## src/rtl/mem_port_arbiter.sv

```systemverilog
// Arbitrates one unified memory between fetch and load/store.
// Data access goes first, then fetch; the pipeline stalls until the step is done.
module mem_port_arbiter #(
    parameter int unsigned ADDR_W  = 32,
    parameter int unsigned DATA_W  = 32,
    parameter int unsigned TIMEOUT = 255
) (
    input  logic              clk_i,
    input  logic              rst_i,
    input  logic              if_req_i,
    input  logic [ADDR_W-1:0] if_addr_i,
    output logic [DATA_W-1:0] if_data_o,
    output logic              if_valid_o,
    input  logic              d_read_i,
    input  logic              d_write_i,
    input  logic [ADDR_W-1:0] d_addr_i,
    input  logic [DATA_W-1:0] d_wdata_i,
    output logic [DATA_W-1:0] d_rdata_o,
    output logic              d_valid_o,
    output logic              stall_o,
    output logic              err_o,
    output logic              mem_req_o,
    output logic              mem_we_o,
    output logic [ADDR_W-1:0] mem_addr_o,
    output logic [DATA_W-1:0] mem_wdata_o,
    input  logic [DATA_W-1:0] mem_rdata_i,
    input  logic              mem_ack_i
);

    typedef enum logic [1:0] {
        IDLE,
        D_BUSY,
        I_BUSY,
        DONE
    } state_t;

    // Last non-ack cycle before the counter would reach TIMEOUT
    localparam logic [15:0] TO_LIM = 16'(TIMEOUT - 1);

    state_t      state;
    logic [15:0] wait_cnt;
    logic        d_rd;
    logic        d_seen;
    logic        d_req;
    logic        to_hit;

    assign d_req  = d_read_i | d_write_i;
    assign to_hit = !mem_ack_i && (wait_cnt == TO_LIM);

    assign stall_o = (state == D_BUSY) || (state == I_BUSY) ||
                     ((state == IDLE) && (d_req || if_req_i));

    always_ff @(posedge clk_i) begin
        if (rst_i) begin
            state       <= IDLE;
            wait_cnt    <= '0;
            d_rd        <= 1'b0;
            d_seen      <= 1'b0;
            if_data_o   <= '0;
            if_valid_o  <= 1'b0;
            d_rdata_o   <= '0;
            d_valid_o   <= 1'b0;
            err_o       <= 1'b0;
            mem_req_o   <= 1'b0;
            mem_we_o    <= 1'b0;
            mem_addr_o  <= '0;
            mem_wdata_o <= '0;
        end else begin
            if_valid_o <= 1'b0;
            d_valid_o  <= 1'b0;
            unique case (state)
                IDLE: begin
                    if (d_req) begin
                        mem_req_o   <= 1'b1;
                        mem_we_o    <= d_write_i;
                        mem_addr_o  <= d_addr_i;
                        mem_wdata_o <= d_wdata_i;
                        d_rd        <= d_read_i & ~d_write_i;
                        wait_cnt    <= '0;
                        state       <= D_BUSY;
                    end else if (if_req_i) begin
                        mem_req_o  <= 1'b1;
                        mem_we_o   <= 1'b0;
                        mem_addr_o <= if_addr_i;
                        wait_cnt   <= '0;
                        state      <= I_BUSY;
                    end
                end
                D_BUSY: begin
                    if (mem_ack_i) begin
                        if (d_rd)
                            d_rdata_o <= mem_rdata_i;
                        mem_we_o <= 1'b0;
                        if (if_req_i) begin
                            mem_addr_o <= if_addr_i;
                            wait_cnt   <= '0;
                            d_seen     <= 1'b1;
                            state      <= I_BUSY;
                        end else begin
                            mem_req_o <= 1'b0;
                            d_valid_o <= 1'b1;
                            state     <= DONE;
                        end
                    end else if (to_hit) begin
                        // Abort: data kept, pending fetch skipped
                        mem_req_o <= 1'b0;
                        mem_we_o  <= 1'b0;
                        err_o     <= 1'b1;
                        d_valid_o <= 1'b1;
                        state     <= DONE;
                    end else begin
                        wait_cnt <= wait_cnt + 16'd1;
                    end
                end
                I_BUSY: begin
                    if (mem_ack_i || to_hit) begin
                        if (mem_ack_i)
                            if_data_o <= mem_rdata_i;
                        else
                            err_o <= 1'b1;
                        mem_req_o  <= 1'b0;
                        if_valid_o <= 1'b1;
                        d_valid_o  <= d_seen;
                        state      <= DONE;
                    end else begin
                        wait_cnt <= wait_cnt + 16'd1;
                    end
                end
                DONE: begin
                    d_seen <= 1'b0;
                    state  <= IDLE;
                end
                default: state <= IDLE;
            endcase
        end
    end

endmodule
```

## config.mk

```make
export PLATFORM = ihp-sg13g2
export DESIGN_NAME = mem_port_arbiter
export DESIGN_NICKNAME = d
export VERILOG_FILES = /design/src/rtl/mem_port_arbiter.sv
export SDC_FILE = /design/constraint.sdc
export NUM_CORES = 1
export LEC_CHECK = 0
export CORE_MARGIN = 18
export CORE_UTILIZATION = 25
export CTS_CLUSTER_DIAMETER = 150
export DETAILED_ROUTE_END_ITERATION = 6
export DONT_BUFFER_PORTS = 1
export GPL_TIMING_DRIVEN = 0
export RECOVER_POWER = 25
export REMOVE_ABC_BUFFERS = 1
export SLEW_MARGIN = 20
export SYNTH_ARGS = -nofsm -noshare
export SYNTH_HDL_FRONTEND = slang
export SYNTH_SLANG_ARGS = --single-unit
```

## constraint.sdc

```tcl
create_clock -name clk_i -period 1.79 [get_ports clk_i]
set_clock_uncertainty 0.2 [all_clocks]
set_input_delay 0.179 -clock clk_i [delete_from_list [all_inputs] [get_ports clk_i]]
set_output_delay 0.179 -clock clk_i [all_outputs]
set_load 0.03 [all_outputs]
```

==> out/qor.csv, run 1 <==
metric;value;unit
status;complete, but fails checks;
failing checks;fanout limit;
Final Hold Viols;0;
die area;0.0718;mm^2
Vias;7075;
largest net degree at the start of global routing;155;
post-DR vias/cell;5.88;
CORE AREA;0.0533;mm^2
Synth cell types;38;
Yosys top cell area share;55.7;%
maximum clock frequency;572;MHz
Peak VDD IR;9830;uV
dpl hpwl;26.2;mm
setup ws final;41.5;ps
power share of the sequential group;51.3;%
Area Overhead vs Synth;40.4;%
worst slew pin tran;584;ps
Final Max Slew Viols;0;
multi-input logic area;0.00528;mm^2
switching power;2.15;mW
largest family of logic cells by synthesized area;simple AND/OR/NAND/NOR gates;
Chip Height;268;um
most frequent cells in the layout;238 x nand2_1, 155 x dlygate4sd3_1, 153 x tiehi;
Worst Path Max Fanout;8;
drt first pass iters;4;
storage element area;0.00750;mm^2
Non-Filler Instances;1204;
flops & latches, synth;153;
DRC errors left;0;
synth top area cells;dfrbpq_1 56%, nand2_1 13%, a21oi_1 7.5%, and3_1 3.7%, nand3_1 3.0%;
min cycle time layout;1750;ps
max-fanout violation count;4;
Hold Crit Class;in -> reg;
Worst R2R Setup Slack;40;ps
TritonCTS clock tree;done;
simple-gate share of the synthesized area;28.7;%
clock sink count;153;
relative slew slack;76.7;%
worst reg2reg startpoint;state[0];
Worst Path Required;1830;ps
hold path startpoint;rst_i;
Layout Nets;1333;
GRT Total Usage;6.49;%
Min-Delay Path Depth;2;
Final Power;10.3;mW
Avg Cell Area, Syn;16.2;um^2
dpl ws;-1070;ps
sw frac;21.0;%
Internal Power;8.10;mW
routed wire length per instance;33.3;um
H-Tree Depth;5;
top_reg_cell synth;dfrbpq_1;
Port Buffers;0;
pwr/cell area;543;mW/mm^2
initial core utilization;25.2;%
Metal2 WL;19.0;mm
leakage power;2290;nW
number of buffers created by CTS;49;
Combinational Power Share;10.3;%
crit path capture type;flop;
Fillers;3310;
critical path class;reg -> reg;
Startpoint Class;flop;
post-synth top area cell;dfrbpq_1;
Well Taps;0;
ratio of cells with drive above 1 in the final layout;8.22;%
Final ANT Viol Nets;0;
global-route wire length before repair;52.9;mm
max cap viols;0;
power share of the clock group;38.4;%
Metal3 Wirelength;19.5;mm
final core utilization;35.4;%
mux cell area share after synthesis;0.404;%
FF-to-FF path depth;9;
Diodes inserted;0;
I/O pin cnt;268;
placed inst area;0.0144;mm^2
worst r2r dst;mem_addr_o[1];
Post-Place Cells;980;
Final Cycle Share;97.7;%
Final setup viols;0;
die width;268;um
XOR/XNOR Fraction of Synth Area;0.324;%
Metal4 Wirelength;1.63;mm
antenna violations before repair;0;
number of global-route vias before repair;6760;
Worst Hold End;mem_wdata_o[16];
Final GP Congestion;0.621;
Site Rows;61;
Syn Inst Count;831;
DRT iter0 DRCs;413;
clock slew at reported path FFs;30;ps
GRT overflow;0;
CP startpoint;state[0];
root buffer cell;buf_8;
DRT Wirelength;40.1;mm
Finished Cell Area;0.0189;mm^2
Max Buffers Root-to-Sink;3;
Worst-Skew Late Latency;370;ps
commonest non-fill, non-tap cell in the layout;nand2_1;
Worst Path Arrival;1790;ps
mapped cell area;0.0135;mm^2
synth warn;1;
compound-gate portion of the synthesized area;9.64;%
sequential fraction of the synthesis area;55.7;%
per-stage QoR:
| stage | hold slack [ps] | setup TNS, ps |
|---|---|---|
| 4_1_cts | -323 | 0 |
| 2_1_floorplan | 31.7 | -10350 |
| 3_5_place_dp | 85.5 | -25690 |
| 5_1_grt | 6.50 | -139 |
| 6_report | 26.4 | 0 |
| 3_3_place_gp | 84.8 | -87630 |
synth_stat cells (3+ instances only):
master,n
a22oi_1,6
a21oi_1,111
or4_1,4
nand2_1,238
buf_2,23
nand2b_1,3
o21ai_1,14
nor2b_1,3
or2_1,5
nand4_1,5
and2_1,4
dfrbpq_1,153
buf_8,6
mux2_1,3
buf_4,3
nor3_2,3
nand3_1,45
nor2_1,55
a221oi_1,4
buf_1,35
nor3_1,40
and3_1,39
or3_1,3
inv_1,8
state kept, by name (all words and copies together) (netlist names):
signal / cells
d_rd: 1
d_rdata_o: 32
state: 2
d_valid_o: 1
wait_cnt: 16
mem_addr_o: 32
mem_req_o: 1
d_seen: 1
if_data_o: 32
err_o: 1
mem_we_o: 1
mem_wdata_o: 32
if_valid_o: 1
worst max-delay path by stage:
stage / slack (ps) / cells after the start / end
finish: 40 / 9 / mem_addr_o[1]
global route: -30 / 9 / mem_addr_o[1]
CTS: 0.2 / 8 / d_rdata_o[24]
detailed placement: -1070 / 14 / mem_wdata_o[31]
global placement: -1250 / 5 / mem_wdata_o[10]
floorplan: -310 / 5 / mem_wdata_o[0]
layout make-up:
type / instances / area share (%)
clock buffers: 49 / 7.96
multi-input cells: 601 / 27.9
flip-flops and latches: 153 / 39.7
tie cells: 153 / 5.88
inverters: 9 / 0.269
clock inverters: 7 / 0.202
repair buffers: 232 / 18.1
logic make-up after synthesis:
| family | Yosys count |
|---|---|
| compound gates | 138 |
| mux | 3 |
| flops | 153 |
| other cells | 1 |
| buf+inv | 76 |
| xor+xnor | 3 |
| simple gates | 457 |
power by group through the flow:
| stage | Combinational, mW | Sequential [mW] | Clock, mW |
|---|---|---|---|
| after floorplan | 0.426 | 5.23 | 0 |
| after CTS | 0.842 | 5.26 | 4.00 |
| after global routing | 1.16 | 5.28 | 4.18 |
| after global placement | 0.558 | 5.31 | 0 |
| after detailed placement | 0.632 | 5.30 | 0 |
| final | 1.06 | 5.26 | 3.94 |
metal layers:
layer	track usage (%)	share of wire, %
Metal3	11.6	49
Metal2	14.5	47
Metal5	0	0.062
Metal4	0.0657	4.1
what timing repair did:
item	CTS	global route
hold buffers	91	70
hold endpoints to repair	153	98
resized for setup	36	25
setup buffers	8	6
pin swaps	4	6
endpoints found under the setup margin	79	91
critical path, cell delays in order, from the launching register on:
cell	delay, ps
dfrbpq_2	200
buf_8	90
nor2b_2	90
nor2_2	90
buf_1	220
buf_1	190
buf_1	200
nand2_1	120
and3_1	110
nor3_1	90
(Power assumes the default switching activity.)
==> run 2: changes to the inputs <==
--- a/config.mk
+++ b/config.mk
@@ -11,6 +11,7 @@
 export DETAILED_ROUTE_END_ITERATION = 6
 export DONT_BUFFER_PORTS = 1
 export GPL_TIMING_DRIVEN = 0
+export PLACE_DENSITY = 0.38
 export RECOVER_POWER = 25
 export REMOVE_ABC_BUFFERS = 1
 export SLEW_MARGIN = 20
==> out/qor.csv, run 2 (same netlist as run 1, synthesis figures left out) <==
metric;value;unit;change
status;complete, but fails checks;;
failing checks;hold timing, fanout limit;;
TritonCTS clock tree;done;;
Startpoint Class;primary input;;
initial core utilization;25.2;%;unchanged
Final setup viols;0;;unchanged
number of global-route vias before repair;6895;;+2.0%
root buffer cell;buf_8;;
placed inst area;0.0144;mm^2;unchanged
leakage power;2290;nW;-0.32%
power share of the clock group;38.6;%;+0.2 points
crit path cell chain;dlygate4sd3_1, nor2_1, a21oi_1, dlygate4sd3_1, or3_1, dlygate4sd3_1, o21ai_1;;
Finished Cell Area;0.0186;mm^2;-1.6%
Diodes inserted;0;;unchanged
Metal3 Wirelength;19.7;mm;+1.1%
Port Buffers;0;;unchanged
Combinational Power Share;9.6;%;-0.7 points
Chip Height;268;um;unchanged
Worst R2R Setup Slack;80;ps;+40 ps
GRT overflow;0;;unchanged
routed wire length per instance;33.1;um;-0.74%
commonest non-fill, non-tap cell in the layout;nand2_1;;
H-Tree Depth;5;;unchanged
worst reg2reg startpoint;state[0];;
Max Buffers Root-to-Sink;3;;unchanged
Worst Path Max Fanout;5;;-3
crit path capture type;flop;;
antenna violations before repair;0;;unchanged
switching power;2.09;mW;-3.0%
Non-Filler Instances;1194;;-0.83%
global-route wire length before repair;55.2;mm;+4.4%
max cap viols;0;;unchanged
Worst Path Required;1820;ps;about the same
hold path startpoint;if_req_i;;
Hold Crit Class;in -> reg;;
relative slew slack;71.1;%;-5.6 points
CP max stage cell;dlygate4sd3_1;;
Final Max Slew Viols;0;;unchanged
Top Metal Used;Metal4;;
Final ANT Viol Nets;0;;unchanged
ratio of cells with drive above 1 in the final layout;8.71;%;+0.49 points
CP bufs+invs;3;;-1
clock slew at reported path FFs;30;ps;about the same
Final GP Congestion;0.584;;-5.9%
post-DR vias/cell;5.53;;-6.0%
GRT Total Usage;6.94;%;+0.45 points
Vias;6597;;-6.8%
Min-Delay Path Depth;3;;+1
worst slew pin tran;725;ps;+140 ps
Metal4 Wirelength;668;um;-59%
min cycle time layout;1710;ps;-35.8 ps
CORE AREA;0.0533;mm^2;unchanged
Worst Hold End;mem_addr_o[18];;
Final Cycle Share;95.7;%;-2.0 points
CP top delay family;buffers and inverters;;
crit-path max cell delay;430;ps;+210 ps
most frequent cells in the layout;237 x nand2_1, 153 x dfrbpq_1, 153 x tiehi;;
die width;268;um;unchanged
Peak VDD IR;6930;uV;-30%
Worst Path Arrival;1750;ps;-40 ps
critical path class;in -> reg;;
clock sink count;153;;unchanged
largest net degree at the start of global routing;155;;unchanged
drt first pass iters;4;;unchanged
Setup TNS;0;ps;unchanged
Area Overhead vs Synth;38.2;%;
die area;0.0718;mm^2;unchanged
FF-to-FF path depth;8;;-1
worst r2r dst;wait_cnt[15];;
maximum clock frequency;584;MHz;+2.1%
Internal Power;8.05;mW;-0.68%
Well Taps;0;;unchanged
Worst-Skew Late Latency;380;ps;about the same
max-fanout violation count;3;;-1
DRT Wirelength;39.5;mm;-1.6%
DRT iter0 DRCs;309;;-25%
Site Rows;61;;unchanged
power share of the sequential group;51.8;%;+0.5 points
Post-Place Cells;980;;unchanged
Final Hold Viols;50;;+50
Metal2 WL;19.1;mm;+0.75%
sw frac;20.6;%;-0.39 points
most used cell, CP;dlygate4sd3_1;;
I/O pin cnt;268;;unchanged
Fin Hold WS;-199;ps;-225 ps
pwr/cell area;545;mW/mm^2;+0.41%
DRC errors left;0;;unchanged
number of buffers created by CTS;49;;unchanged
dpl hpwl;27.9;mm;+6.3%
Layout Nets;1323;;-0.75%
-- run 2: timing repair --
item | CTS | global route
hold buffers | 84 | 67
endpoints found under the hold margin | 152 | 117
setup buffers | 3 | 7
gates resized for setup | 25 | 21
endpoints found under the setup margin | 83 | 98
pin swaps | 2 | 5
-- run 2: layout make-up --
type | instances | area [um^2]
fillers | 3438 | 34700
flip-flops and latches | 153 | 7500
multi-input cells | 601 | 5270
repair buffers | 222 | 3140
clock buffers | 49 | 1500
tie cells | 153 | 1110
inverters | 9 | 50.8
clock inverters | 7 | 38.1
-- run 2: through the flow --
step / util, % / hold WS (ps) / total power [mW] / setup WS, ps
finish: 34.9 / -199 / 10.1 / 77.3
global route: 34.9 / -268 / 10.6 / -0.870
CTS: 32.5 / -309 / 10.1 / 9.94
detailed placement: 27.0 / 90.6 / 5.97 / -628
global placement: 26.1 / 86.7 / 5.91 / -1470
floorplan: - / 31.7 / 5.65 / -314
-- run 2: power by group through the flow --
stage / combinational [mW] / clock (mW) / sequential (mW)
floorplan: 0.426 / 0 / 5.23
global placement: 0.587 / 0 / 5.32
detailed placement: 0.661 / 0 / 5.31
CTS: 0.826 / 4.00 / 5.27
global route: 1.09 / 4.20 / 5.28
finish: 0.973 / 3.91 / 5.26
-- run 2: per-layer routing --
metal | up-vias | GRT usage [%]
Metal5 | - | 0
Metal4 | 0 | 0.0538
Metal3 | 96 | 12.6
Metal2 | 3020 | 15.3
Metal1 | 3481 | -
-- run 2: how the worst max path moves through the flow --
stage / cells past startpoint / from / end
after CTS: 9 / state[0] / mem_wdata_o[9]
after detailed placement: 12 / state[0] / mem_wdata_o[20]
after floorplan: 5 / state[0] / mem_wdata_o[0]
after global routing: 9 / state[0] / mem_addr_o[15]
final: 7 / d_read_i / state[1]
after global placement: 5 / state[0] / mem_wdata_o[31]
-- run 2: worst register-to-register path: cells and delay by family (launching register included) --
kind,cells,stage delay [ps]
buffers and inverters,3,670
AO/OA/AOI/OAI,3,280
flip-flops,1,210
AND/OR/NAND/NOR,2,220
==> run 3: changes to the inputs <==
--- a/config.mk
+++ b/config.mk
@@ -7,6 +7,7 @@
 export LEC_CHECK = 0
 export CORE_MARGIN = 18
 export CORE_UTILIZATION = 25
+export CTS_BUF_LIST = sg13g2_buf_16
 export CTS_CLUSTER_DIAMETER = 150
 export DETAILED_ROUTE_END_ITERATION = 6
 export DONT_BUFFER_PORTS = 1
==> out/qor.csv, run 3 (same netlist as run 1, synthesis figures left out) <==
metric;value;unit;change
die area;0.0718;mm^2;unchanged
DRT iter0 DRCs;305;;-1.3%
commonest non-fill, non-tap cell in the layout;nand2_1;;
Well Taps;0;;unchanged
failing checks;hold timing, fanout limit;;
global-route wire length before repair;55.3;mm;+0.10%
Final ANT Viol Nets;0;;unchanged
Site Rows;61;;unchanged
I/O pin cnt;268;;unchanged
Hold Crit Class;in -> reg;;
Area Overhead vs Synth;45.1;%;
critical path class;reg -> reg;;
Port Buffers;0;;unchanged
root buffer cell;buf_16;;
Post-Place Cells;980;;unchanged
CORE AREA;0.0533;mm^2;unchanged
dpl hpwl;27.9;mm;unchanged
Startpoint Class;flop;;
maximum clock frequency;579;MHz;-0.87%
hold path startpoint;rst_i;;
Worst Path Max Fanout;8;;+3
max-fanout violation count;8;;+5
Final setup viols;0;;unchanged
Final GP Congestion;0.584;;unchanged
Chip Height;268;um;unchanged
pwr/cell area;600;mW/mm^2;+10%
Non-Filler Instances;1217;;+1.9%
Worst-Skew Late Latency;300;ps;-80 ps
Peak VDD IR;14100;uV;+100%
leakage power;2260;nW;-1.3%
worst slew pin tran;615;ps;-110 ps
power share of the sequential group;45.0;%;-6.8 points
Final Cycle Share;96.5;%;+0.84 points
ratio of cells with drive above 1 in the final layout;8.56;%;-0.15 points
GRT Total Usage;6.95;%;+0.0079 points
Worst Path Arrival;1680;ps;-70 ps
power share of the clock group;46.5;%;+7.9 points
DRT Wirelength;41.2;mm;+4.4%
H-Tree Depth;5;;unchanged
CP startpoint;state[0];;
number of buffers created by CTS;49;;unchanged
clock sink count;153;;unchanged
relative slew slack;75.5;%;+4.4 points
switching power;2.33;mW;+12%
Final Max Slew Viols;0;;unchanged
crit path capture type;flop;;
max cap viols;0;;unchanged
GRT overflow;0;;unchanged
DRC errors left;0;;unchanged
Combinational Power Share;8.6;%;-1.0 points
initial core utilization;25.2;%;unchanged
Fillers;3357;;-2.4%
final core utilization;36.6;%;+1.7 points
Worst Path Required;1740;ps;-80 ps
status;complete, but fails checks;;
largest net degree at the start of global routing;155;;unchanged
Layout Nets;1332;;+0.68%
Vias;6692;;+1.4%
post-DR vias/cell;5.50;;-0.48%
sw frac;19.9;%;-0.68 points
Max Buffers Root-to-Sink;3;;unchanged
Fin Hold WS;-68.6;ps;+130 ps
antenna violations before repair;0;;unchanged
clock slew at reported path FFs;20;ps;about the same
Internal Power;9.37;mW;+16%
min cycle time layout;1730;ps;+15.0 ps
routed wire length per instance;33.9;um;+2.4%
number of global-route vias before repair;6876;;-0.28%
die width;268;um;unchanged
worst reg2reg startpoint;state[0];;
drt first pass iters;4;;unchanged
TritonCTS clock tree;done;;
Final Hold Viols;5;;-90%
most frequent cells in the layout;237 x nand2_1, 153 x dfrbpq_1, 153 x tiehi;;
-- run 3: critical path, stage by stage, from the launching register on --
cell and delay [ps]:
dfrbpq_1 210, buf_2 140, buf_4 140, nand2b_2 100, nand2_2 90, buf_1 180
buf_1 220, nand3_1 110, and3_1 120, nor3_1 90
-- run 3: final timing paths --
kind                         end  slack, ps  depth (start not counted)
setup / recovery  mem_addr_o[11]         60                          9
hold reg to reg             d_rd        110                          2
hold / removal       wait_cnt[0]        -70                          3
setup reg to reg  mem_addr_o[11]         60                          9
-- run 3: power by group through the flow --
stage          Sequential, mW  Combinational (mW)  Clock [mW]
6_report                 5.26                1.00        5.44
5_1_grt                  5.29                1.12        5.72
4_1_cts                  5.27               0.819        5.54
3_5_place_dp             5.31               0.661           0
3_3_place_gp             5.32               0.587           0
2_1_floorplan            5.23               0.426           0
-- run 3: timing repair --
item,CTS,global route
endpoints found under the setup margin,83,82
setup buffers,4,5
pin swaps,2,4
hold buffers,74,80
endpoints found under the hold margin,144,89
resized for setup,23,20
-- run 3: cell type report --
class	count	area (um^2)	share of cell area, %
inverters	9	50.8	0.260
flip-flops and latches	153	7500	38.4
clock buffers	49	2220	11.4
diodes	14	76.2	0.390
repair buffers	231	3260	16.7
tie cells	153	1110	5.69
clock inverters	7	38.1	0.195
multi-input cells	601	5270	27.0
-- run 3: per-stage QoR --
stage	power (mW)	setup TNS, ps	cell area [um^2]	hold WS (ps)	worst slack [ps]
after floorplan	5.65	-10350	13900	31.7	-314
after global placement	5.91	-110250	13900	86.7	-1470
after detailed placement	5.97	-16450	14400	90.6	-628
after CTS	11.6	0	17900	-240	3.32
after global routing	12.1	-4.40	19500	0.993	-3.05
final	11.7	0	19500	-68.6	62.3
-- run 3: layer usage --
| metal | up-vias | global-route usage [%] | wire, um |
|---|---|---|---|
| Metal1 | 3517 | - | - |
| Metal2 | 3091 | 15.4 | 20100 |
| Metal3 | 80 | 12.6 | 20600 |
| Metal4 | 4 | 0.00597 | 482 |
| Metal5 | - | 0 | 5 |
